--- src/rtl/rv_scb_pkg.sv ---
// Shared definitions for the destination-register scoreboard: register index width,
// RV32 major opcodes and the operand-usage decode shared with the forwarding unit.
package rv_scb_pkg;

    localparam int REG_W = 5;

    localparam logic [6:0] OP     = 7'b0110011;
    localparam logic [6:0] OP_IMM = 7'b0010011;
    localparam logic [6:0] LOAD   = 7'b0000011;
    localparam logic [6:0] STORE  = 7'b0100011;
    localparam logic [6:0] BRANCH = 7'b1100011;
    localparam logic [6:0] JAL    = 7'b1101111;
    localparam logic [6:0] JALR   = 7'b1100111;
    localparam logic [6:0] LUI    = 7'b0110111;
    localparam logic [6:0] AUIPC  = 7'b0010111;
    localparam logic [6:0] SYSTEM = 7'b1110011;

    // Only opcode bits [6:2] distinguish the formats; [1:0] are always 2'b11.
    function automatic logic uses_rs1(input logic [6:2] op);
        return (op[6] & ~op[3]) | ~op[2];
    endfunction

    function automatic logic uses_rs2(input logic [6:2] op);
        return op[5] & ~op[2] & ~(op[6] & op[4]);
    endfunction

    function automatic logic writes_rd(input logic [6:2] op);
        return ~(op[5] & ~op[4] & ~op[2]);
    endfunction

endpackage

--- src/rtl/scb_decode.sv ---
// Combinational opcode decode: which register fields an instruction actually uses.
module scb_decode (
    input  logic [6:0] op,
    output logic       rs1_used,
    output logic       rs2_used,
    output logic       rd_written
);

    logic unused_op_lsb;

    assign rs1_used      = rv_scb_pkg::uses_rs1(op[6:2]);
    assign rs2_used      = rv_scb_pkg::uses_rs2(op[6:2]);
    assign rd_written    = rv_scb_pkg::writes_rd(op[6:2]);
    assign unused_op_lsb = ^op[1:0];

endmodule

--- src/rtl/rd_scoreboard.sv ---
// Destination-register scoreboard: per-register pending-write counters, RAW/overflow issue
// hazard and sticky underflow flag. Optional macro SCB_WB_BYPASS_EN lets a same-cycle writeback clear a hazard.
module rd_scoreboard
    import rv_scb_pkg::*;
#(
    parameter int NREG  = 32,
    parameter int CNT_W = 2
) (
    input  logic             clk,
    input  logic             rst,
    input  logic             iss_valid,
    input  logic [6:0]       iss_op,
    input  logic [REG_W-1:0] iss_rs1,
    input  logic [REG_W-1:0] iss_rs2,
    input  logic [REG_W-1:0] iss_rd,
    output logic             iss_ready,
    output logic             stall,
    input  logic             wb_valid,
    input  logic [REG_W-1:0] wb_rd,
    input  logic             flush,
    output logic [NREG-1:0]  busy,
    output logic             err
);

    localparam logic [CNT_W-1:0] CNT_MAX = '1;
    localparam logic [CNT_W-1:0] CNT_ONE = CNT_W'(1);

    logic [CNT_W-1:0] cnt [NREG];
    logic             rs1_used, rs2_used, rd_written;
    logic             src1_hz, src2_hz, dst_hz, accept, underflow;
    logic [NREG-1:0]  inc, dec;

    scb_decode u_decode (
        .op         (iss_op),
        .rs1_used   (rs1_used),
        .rs2_used   (rs2_used),
        .rd_written (rd_written)
    );

    always_comb begin
        src1_hz = rs1_used && iss_rs1 != '0 && cnt[iss_rs1] != '0;
        src2_hz = rs2_used && iss_rs2 != '0 && cnt[iss_rs2] != '0;
        dst_hz  = rd_written && iss_rd != '0 && cnt[iss_rd] == CNT_MAX;
`ifdef SCB_WB_BYPASS_EN
        // A retiring write frees its slot in the same cycle the dependent instruction looks.
        if (wb_valid && wb_rd == iss_rs1 && cnt[iss_rs1] == CNT_ONE) src1_hz = 1'b0;
        if (wb_valid && wb_rd == iss_rs2 && cnt[iss_rs2] == CNT_ONE) src2_hz = 1'b0;
        if (wb_valid && wb_rd == iss_rd) dst_hz = 1'b0;
`endif
    end

    assign iss_ready = ~(src1_hz | src2_hz | dst_hz);
    assign stall     = iss_valid & ~iss_ready;
    assign accept    = iss_valid & iss_ready;

    always_comb begin
        inc = '0;
        dec = '0;
        if (accept && rd_written && iss_rd != '0) inc[iss_rd] = 1'b1;
        if (wb_valid && wb_rd != '0) dec[wb_rd] = 1'b1;
        underflow = wb_valid && wb_rd != '0 && cnt[wb_rd] == '0 && !inc[wb_rd] && !flush;
    end

    always_comb begin
        for (int i = 0; i < NREG; i++) busy[i] = cnt[i] != '0;
    end

    always_ff @(posedge clk or posedge rst) begin
        if (rst) begin
            for (int i = 0; i < NREG; i++) cnt[i] <= '0;
            err <= 1'b0;
        end else begin
            for (int i = 0; i < NREG; i++) begin
                if (flush) begin
                    cnt[i] <= '0;
                end else begin
                    // Issue and retire on the same register cancel out; x0 never sees inc/dec.
                    case ({inc[i], dec[i]})
                        2'b10:   if (cnt[i] != CNT_MAX) cnt[i] <= cnt[i] + CNT_ONE;
                        2'b01:   if (cnt[i] != '0)      cnt[i] <= cnt[i] - CNT_ONE;
                        default: cnt[i] <= cnt[i];
                    endcase
                end
            end
            err <= err | underflow;
        end
    end

endmodule
--- config.mk ---
export PLATFORM = ihp-sg13g2
export DESIGN_NAME = rd_scoreboard
export DESIGN_NICKNAME = d
export VERILOG_FILES = /design/src/rtl/rv_scb_pkg.sv /design/src/rtl/scb_decode.sv /design/src/rtl/rd_scoreboard.sv
export SDC_FILE = /design/constraint.sdc
export NUM_CORES = 1
export LEC_CHECK = 0
export BUFFER_PORTS_ARGS = -buffer_cell sg13g2_buf_4
export CAP_MARGIN = 20
export CORE_UTILIZATION = 50
export DETAILED_ROUTE_END_ITERATION = 10
export GPL_TIMING_DRIVEN = 0
export HOLD_SLACK_MARGIN = 0.15
export PLACE_DENSITY = 0.79
export SLEW_MARGIN = 0
export SYNTH_ARGS = -nofsm -noshare
export SYNTH_HDL_FRONTEND = slang
export SYNTH_SLANG_ARGS = --single-unit
--- constraint.sdc ---
create_clock -name clk -period 3.4 [get_ports clk]
set_input_delay 0.68 -clock clk [delete_from_list [all_inputs] [get_ports clk]]
set_output_delay 0.68 -clock clk [all_outputs]
set_load 0.01 [all_outputs]
==> impl_metrics.csv, run 1 <==
group,metric,value,unit
outcome,status,"finished, violations left",
outcome,violations,"max-fanout violations",
power,intPower,1.89,mW
clock_network,cts_buffers,17,
sta,fin_crit,3.32,ns
worst_setup_path,r2r_slack,0.85,ns
die,die-width,197,um
power,sequentialPowerShare,43.2,%
sta,report.final.slew_viol_count,0,
global_routing,metal2_usage,31.0,%
yosys,synth.most_common_cell,"nand4_1",
power,p_leak,736,nW
worst_setup_path,cp.required,2.72,ns
yosys,synth_cell_types,36,
routing,wirelength,39300,um
worst_setup_path,worstSetupStartpointType,"input port",
die,coreArea,0.0256,mm2
global_routing,top_usage_layer,"Metal2",
sta,rsz0062_at_grt,"no",
placed_design,post-place-ws,-0.392,ns
sta,setup_violations,0,
clock_network,cts_buffer_depth,2,
placed_design,dpl_cell_area,0.0144,mm2
sta,timing.hold.ws,0.311,ns
die,num_rows,42,
cells_and_area,fillCellCount,1418,
worst_setup_path,r2r-end,"cnt[13]",
power,p_switching,523,uW
power,pwr-share-clk,43.5,%
routing,drt_iter0_drc,933,
worst_setup_path,worstPathMaxFanout,8,
sta,hold_viol_final,0,
placed_design,place_inst,1124,
routing,drtAntennaViolNets,0,
yosys,syn_area,0.0131,mm2
worst_setup_path,r2r-start,"cnt[1]",
routing,vias,8693,
placed_design,dpl.hpwl,31300,um
sta,fin_ws,0.0811,ns
die,dieArea,0.0387,mm2
yosys,synth_warnings,1,
yosys,ys.flop_type,"dfrbpq_1",
yosys,synth_cells,994,
routing,via_per_inst,7.51,
yosys,synth_seq_cells,65,
hold_path,hold_depth,2,
clock_network,ctsHoldBuffers,0,
sta,fmax,0.301,GHz
run,max_cap_viol_count,0,
yosys,synth_top_area_share,24.3,%
clock_network,insertion_delay,0.31,ns
global_routing,overflow,0,
worst_setup_path,critPathArrivalTime,2.64,ns
global_routing,metal4_usage,1.47,%
cells_and_area,drive_gt1_share,13.4,%
cells_and_area,syn2layout_area_growth,16.6,%
die,ios,67,
power,p_sw_share,21.7,%
yosys,synthTopCellsByCount,"nand4_1, nand3_1, nor2_1",
yosys,yosys.area.top_type,"dfrbpq_1",
sta,finClkSkew,0.00875,ns
power,ir_drop,3320,uV
worst_setup_path,reg2regPathDepth,14,
clock_network,cts_tree,"built",
global_routing,antenna_found_initial,0,
global_routing,first_global_vias,8103,
cells_and_area,final_cells,1158,
cells_and_area,fin_area,0.0153,mm2
clock_network,root_buffer,"buf_8",
clock_network,path_clk_slew,0.03,ns
placed_design,gp_congestion,0.621,
placed_design,numPortBuffers,50,
sta,tightest_slew,0.449,ns
routing,drcViolationCount,0,
sta,drv_fanout,1,
die,taps,0,
yosys,synth_fp_nets,1026,
worst_setup_path,critPathKind,"in -> out",
power,power_frac_comb,13.3,%
yosys,syn_area_per_cell,13.2,um2
cells_and_area,fin_nets,1177,
die,die_h,197,um
yosys,ys_seq_area_share,24.3,%
clock_network,htreeDepth,4,
global_routing,grt_pass1_wl,58500,um
global_routing,grt_max_degree,17,
die,initial_core_util,51.1,%
power,power.density,158,mW/mm2
sta,relSlewSlack,82.1,%
global_routing,grtUsagemetal3,22.3,%
worst_setup_path,cp-end-kind,"primary output",
clock_network,cts.sinks,65,
routing,drt_pre_antenna_iters,5,
routing,wl_per_cell,33.9,um
global_routing,grtUsageTotal,13.4,%
sta,final.period_utilization,97.6,%
hold_path,hold_end,"cnt[21]",
cells_and_area,antenna-diode-count,0,
yosys,synthTopCellsByArea,"dfrbpq_1, nand4_1, nand3_1",
hold_path,worst_hold_startpoint,"cnt[21]",
hold_path,hold_path_class,"reg -> reg",
worst max path at each step:
stage	endpoint	slack (ns)	from	depth (start not counted)
after CTS	stall	0.03	iss_rd[1]	15
after global routing	stall	0.02	iss_rd[1]	16
after detailed placement	stall	-0.39	iss_rd[1]	16
final	stall	0.08	iss_rd[1]	16
after floorplan	stall	0.86	iss_rs2[0]	10
after global placement	stall	0.44	iss_rs2[0]	11
power by group through the flow:
stage          Sequential (mW)  Combinational, mW  Clock, mW
2_1_floorplan             1.05              0.200          0
3_3_place_gp              1.05              0.278          0
3_5_place_dp              1.05              0.308          0
4_1_cts                   1.04              0.310       1.05
5_1_grt                   1.04              0.338       1.09
6_report                  1.04              0.321       1.05
worst max-delay path, cell delays in order:
cell	delay (ns)
buf_8	0.06
buf_16	0.07
buf_4	0.14
buf_8	0.11
buf_2	0.18
mux2_1	0.25
nand3_1	0.07
nand2_1	0.06
a221oi_1	0.15
o21ai_1	0.12
a221oi_1	0.26
buf_2	0.16
buf_8	0.08
buf_2	0.11
nor2b_1	0.05
buf_4	0.08
layout by cell type (no fill, tap or decap), types with 9 or more instances in the layout:
cell type  instances
buf_1            130
nand4_1           86
nand3_1           84
nor2_1            83
buf_4             65
nor2b_1           65
dfrbpq_1          65
nand2_1           57
inv_1             55
nor3_1            43
o21ai_1           41
or2_1             38
a21oi_1           36
a21o_1            35
mux2_1            33
buf_2             32
a22oi_1           32
nand2b_1          22
nand3b_1          20
nor4_2            20
buf_16            18
mux4_1            18
a221oi_1          14
and2_1            14
buf_8              9
registers in the layout, summed over array words and instances, names as in the netlist:
register  count
cnt          64
err           1
cell type report:
type / count / area [um2] / share of cell area, %
Buffer: 105 / 1120 / 7.37
Timing Repair Buffer: 132 / 1330 / 8.73
Clock buffer: 17 / 749 / 4.91
Clock inverter: 15 / 81.6 / 0.535
Multi-Input combinational cell: 782 / 8550 / 56.1
Inverter: 42 / 232 / 1.52
Sequential cell: 65 / 3180 / 20.9
what timing repair did:
item / 4_1_cts / 5_1_grt
setup buffers: 2 / 0
cloned: 0 / 0
gates resized for setup: 3 / 2
pin swaps: 1 / 1
endpoints found under the setup margin: 2 / 2
routing by layer:
| layer | vias up | wire, um |
|---|---|---|
| Metal1 | 3966 | - |
| Metal2 | 4010 | 16200 |
| Metal3 | 674 | 18400 |
| Metal4 | 43 | 4360 |
| Metal5 | - | 301 |
cell families after synthesis:
logic type / count (synthesis) / synth area share, %
xor+xnor: 5 / 0.555
compound gates: 160 / 13.1
simple gates: 566 / 41.8
mux: 51 / 9.82
buf+inv: 147 / 10.4
flops: 65 / 24.3
metrics by stage:
stage                     TNS, ns  total power, mW  utilization (%)
after global placement          0             1.33             54.0
after CTS                       0             2.40             59.6
after detailed placement    -4.16             1.36             56.2
final                           0             2.41             59.6
after global routing            0             2.47             59.6
after floorplan                 0             1.25                -
(Power assumes the default switching activity.)
==> inputs of run 2 (changes only) <==
- CORE_UTILIZATION: 50 -> 33
- PLACE_DENSITY: 0.79 -> 0.6
- SKIP_LAST_GASP: not set -> 1
==> run 2 against run 1 <==
The run still ends with max-fanout violations unresolved. First-iteration DRC count is 31% lower. Global-route usage is 3.4 points lower. Register-to-register slack got worse by 0.04 ns. Die area up 42%. Clock skew increased by 0.0044 ns. Wire length is 6.0% higher. Clock power is essentially flat. Critical path depth down 2. Non-clock buffer count decreased by 2. Hold slack lost 0.012 ns. Final cell count is 0.17% lower. Utilization shrank 21 points.
==> impl_metrics.csv, run 2 (synthesis results as in run 1) <==
group,metric,value,unit
placed_design,numPortBuffers,50,
run,max_cap_viol_count,0,
routing,wirelength,41600,um
sta,rsz0062_at_grt,"no",
cells_and_area,fin_nets,1175,
worst_setup_path,cp.required,2.72,ns
cells_and_area,largest_reg_flops,64,
worst_setup_path,critPathLaunch,"iss_rd[1]",
cells_and_area,syn2layout_area_growth,16.4,%
sta,fmax,0.300,GHz
hold_path,worst_hold_startpoint,"err",
clock_network,path_clk_slew,0.03,ns
die,die_h,234,um
worst_setup_path,cp-end-kind,"primary output",
cells_and_area,antenna-diode-count,0,
global_routing,antenna_found_initial,0,
sta,fin_crit,3.33,ns
cells_and_area,drive_gt1_share,13.2,%
placed_design,dpl.hpwl,33700,um
die,initial_core_util,33.5,%
global_routing,grt_max_degree,17,
routing,drcViolationCount,0,
clock_network,cts_tree,"built",
routing,drt_pre_antenna_iters,5,
clock_network,cts.sinks,65,
clock_network,cts_buffer_depth,2,
routing,wl_per_cell,36.0,um
routing,drt_iter0_drc,642,
sta,setup_violations,0,
clock_network,insertion_delay,0.31,ns
worst_setup_path,reg2regPathDepth,14,
clock_network,root_buffer,"buf_8",
hold_path,hold_depth,1,
outcome,status,"finished, violations left",
global_routing,overflow,0,
die,die-width,234,um
die,taps,0,
cells_and_area,largest-register,"cnt",
routing,drtAntennaViolNets,0,
cells_and_area,final_cells,1156,
cells_and_area,final_common_cell,"buf_1",
global_routing,grt_pass1_wl,61400,um
placed_design,place_inst,1123,
sta,drv_fanout,1,
die,dieArea,0.0548,mm2
global_routing,first_global_vias,8199,
clock_network,htreeDepth,4,
placed_design,gp_congestion,0.507,
global_routing,grtUsageTotal,10.0,%
sta,hold_viol_final,0,
worst_setup_path,worstPathMaxFanout,8,
power,power.density,158,mW/mm2
worst_setup_path,worstSetupStartpointType,"input port",
power,p_leak,1560,nW
sta,final.period_utilization,98.0,%
cells_and_area,fillCellCount,2536,
worst_setup_path,r2r_slack,0.81,ns
clock_network,ctsHoldBuffers,0,
sta,report.final.slew_viol_count,0,
worst_setup_path,critPathArrivalTime,2.65,ns
routing,via_per_inst,7.28,
sta,relSlewSlack,81.6,%
routing,vias,8417,
power,power.total,2.41,mW
die,ios,67,
worst_setup_path,critPathKind,"in -> out",
power,ir_drop,3820,uV
hold_path,hold_path_class,"reg -> reg",
clock_network,cts_buffers,17,
cells_and_area,biggestRegsByFlops,"cnt (64), err (1)",
outcome,violations,"max-fanout violations",
die,num_rows,52,
sta,finClkSkew,0.0131,ns
cells_and_area,final_cell_mix,"buf_1, nand4_1, nand3_1",
sta,tightest_slew,0.462,ns
die,coreArea,0.0391,mm2
worst_setup_path,r2r-start,"cnt[1]",
[run 2: changes by cell type in the layout (fill, tap and decap cells not counted), sizes merged]
cell  before  now
buf      254  252
[run 2: final timing paths]
path / to
setup / recovery: stall
hold / removal: err
setup reg to reg: cnt[61]
hold reg to reg: err
max in group asynchronous: cnt[15]
min in group asynchronous: cnt[28]
[run 2: critical path: stages]
cell and delay [ns]:
buf_8 0.07, buf_16 0.07, buf_2 0.18, buf_8 0.13, buf_2 0.18, buf_8 0.13
mux4_1 0.14, a221oi_1 0.20, a21oi_1 0.21, a221oi_1 0.27, buf_2 0.19, buf_8 0.10
nor2b_1 0.03, buf_4 0.07
[run 2: area by class of cell]
| cell class | count | area [um2] | area share (%) |
|---|---|---|---|
| buffer | 105 | 1120 | 7.39 |
| clock buffer | 17 | 749 | 4.92 |
| clock inverter | 15 | 81.6 | 0.536 |
| inverter | 42 | 232 | 1.52 |
| multi-input combinational | 782 | 8550 | 56.1 |
| sequential | 65 | 3180 | 20.9 |
| timing repair buffer | 130 | 1310 | 8.60 |
[run 2: power by group]
part / internal [mW] / switching (mW) / total, mW
Sequential: 1.04 / 0.00343 / 1.04
Clock: 0.718 / 0.325 / 1.04
Combinational: 0.129 / 0.192 / 0.321
Total: 1.88 / 0.521 / 2.41
[run 2: per-stage QoR]
stage	instance area [um2]	setup TNS (ns)	hold WS (ns)	util (%)	setup slack, ns
floorplan	13100	0	0.265	-	0.858
global placement	13800	0	0.282	35.4	0.419
detailed placement	14400	-4.04	0.286	36.8	-0.252
CTS	15200	0	0.296	39.0	0.0668
global route	15200	0	0.314	39.0	0.000602
finish	15200	0	0.300	39.0	0.0693
[run 2: what timing repair did]
action	4_1_cts	5_1_grt
gates resized for setup	2	0
setup buffers	0	1
setup endpoints to repair	2	2
[run 2: layer usage]
metal	GRT usage, %	up-vias	wire (um)
Metal1	-	3978	-
Metal2	22.1	4008	17600
Metal3	17.6	416	20400
Metal4	0.945	15	3460
Metal5	0	-	116
==> inputs of run 3 (changes only) <==
- BUFFER_PORTS_ARGS: -buffer_cell sg13g2_buf_4 -> not set
- DONT_BUFFER_PORTS: not set -> 1
- MAX_ROUTING_LAYER: not set -> Metal4
- PLACE_DENSITY: 0.6 -> 0.58
==> run 3 against run 2 <==
The flow still finishes with violations (max-fanout violations). Flip-flop and latch count is the same. Via count shrank 1.1%. Final cell count shrank 4.2%. Design area shrank 4.7%. Count of clock-buffer cells in the layout is the same. Clock skew shrank 0.0010 ns. Non-clock buffer count shrank 49. Global-route usage grew 3.8 points. First-iteration DRC count grew 15%. Maximum frequency grew 0.45%. Register-to-register slack lost 0.05 ns.
==> impl_metrics.csv, run 3 (synthesis results as in run 1) <==
group,metric,value,unit
sta,relSlewSlack,82.0,%
routing,vias,8327,
die,ios,67,
sta,tns,0,ns
worst_setup_path,reg2regPathDepth,15,
clock_network,path_clk_slew,0.03,ns
worst_setup_path,worstPathMaxFanout,8,
clock_network,htreeDepth,4,
sta,drv_fanout,1,
global_routing,metal4_usage,0.405,%
placed_design,place_inst,1073,
cells_and_area,final_cell_mix,"buf_1, nand4_1, nand3_1",
power,p_leak,1590,nW
die,dieArea,0.0548,mm2
sta,hold_viol_final,0,
sta,fin_crit,3.32,ns
clock_network,cts.sinks,65,
sta,fmax,0.302,GHz
power,ir_drop,22200,uV
cells_and_area,final_common_cell,"buf_1",
placed_design,numPortBuffers,0,
clock_network,root_buffer,"buf_8",
worst_setup_path,critPathArrivalTime,2.64,ns
die,die-width,234,um
cells_and_area,antenna-diode-count,0,
routing,wirelength,42000,um
cells_and_area,multi_input_area,0.00855,mm2
routing,via_per_inst,7.52,
global_routing,grtUsageTotal,13.9,%
hold_path,hold_path_class,"reg -> reg",
routing,wl_per_cell,37.9,um
placed_design,post-place-ws,-0.201,ns
outcome,status,"finished, violations left",
sta,rsz0062_at_grt,"no",
die,die_h,234,um
sta,setup_violations,0,
global_routing,top_usage_layer,"Metal2",
run,max_cap_viol_count,0,
global_routing,grt_pass1_wl,60700,um
worst_setup_path,critPathKind,"in -> out",
cells_and_area,largest_reg_flops,64,
sta,final.period_utilization,97.5,%
global_routing,first_global_vias,7925,
routing,drt_pre_antenna_iters,5,
placed_design,gp_congestion,0.624,
cells_and_area,largest-register,"cnt",
global_routing,antenna_found_initial,0,
routing,drcViolationCount,0,
die,num_rows,52,
global_routing,overflow,0,
cells_and_area,register_area,0.00318,mm2
sta,fin_ws,0.0843,ns
cells_and_area,fillCellCount,2592,
cells_and_area,drive_gt1_share,9.39,%
clock_network,insertion_delay,0.31,ns
sta,tightest_slew,0.452,ns
cells_and_area,syn2layout_area_growth,10.9,%
cells_and_area,fin_nets,1126,
global_routing,grt_max_degree,17,
global_routing,grtUsagemetal3,17.4,%
die,initial_core_util,33.5,%
placed_design,dpl.hpwl,33800,um
clock_network,cts_tree,"built",
routing,drtAntennaViolNets,0,
die,coreArea,0.0391,mm2
clock_network,cts_buffers,17,
sta,finClkSkew,0.0121,ns
worst_setup_path,worstSetupStartpointType,"input port",
routing,drt_iter0_drc,740,
power,power.density,165,mW/mm2
worst_setup_path,cp-end-kind,"primary output",
cells_and_area,biggestRegsByFlops,"cnt (64), err (1)",
clock_network,ctsHoldBuffers,0,
die,taps,0,
sta,report.final.slew_viol_count,0,
hold_path,hold_depth,2,
cells_and_area,final_cells,1107,
outcome,violations,"max-fanout violations",
global_routing,metal2_usage,22.8,%
worst_setup_path,cp.required,2.72,ns
clock_network,cts_buffer_depth,2,
## run 3: changes by cell type in the layout (fill, tap and decap cells not counted), sizes merged
cell  previous run  this run
buf            252       203
## run 3: per-layer routing
| layer | wire, um | vias to the layer above | share of wire (%) |
|---|---|---|---|
| Metal5 | 0 | - | 0 |
| Metal4 | 3330 | 0 | 7.9 |
| Metal3 | 20400 | 461 | 49 |
| Metal2 | 18200 | 3993 | 43 |
| Metal1 | - | 3873 | - |
## run 3: what timing repair did
action,in CTS,in global routing
setup buffers,0,2
resized for setup,2,1
setup endpoints to repair,2,1
## run 3: layout make-up
cell class	count	share of cell area, %
buffer	105	7.75
sequential	65	21.9
clock buffer	17	5.16
inverter	42	1.60
clock inverter	15	0.563
timing repair buffer	81	4.09
multi-input combinational	782	58.9
## run 3: path summary, 6_finish.rpt
kind,from,end,slack (ns)
min in group asynchronous,rst,cnt[36],0.93
hold / removal,cnt[21],cnt[21],0.32
hold reg to reg,cnt[21],cnt[21],0.32
max in group asynchronous,rst,cnt[14],1.79
setup / recovery,iss_rd[1],iss_ready,0.08
setup reg to reg,cnt[29],cnt[19],0.76
## run 3: critical path, stage by stage
cell and delay [ns]:
buf_8 0.07, buf_16 0.07, buf_2 0.17, buf_8 0.13, buf_2 0.17, buf_8 0.12
mux4_1 0.14, a221oi_1 0.19, a21oi_1 0.20, a221oi_1 0.26, buf_2 0.19, buf_8 0.10
buf_2 0.14
## run 3: stage by stage
stage               hold slack (ns)  area (um2)  total power [mW]  util (%)
finish                        0.322       14500              2.40      37.2
global route                  0.351       14500              2.46      37.2
CTS                           0.321       14500              2.40      37.1
detailed placement            0.312       13700              1.35      35.0
global placement              0.311       13100              1.32      33.5
floorplan                     0.265       13100              1.25         -
## run 3: where the power goes
part	switching, mW	internal [mW]	total, mW
logic	0.190	0.116	0.307
registers	0.00340	1.04	1.04
clock network	0.329	0.718	1.05
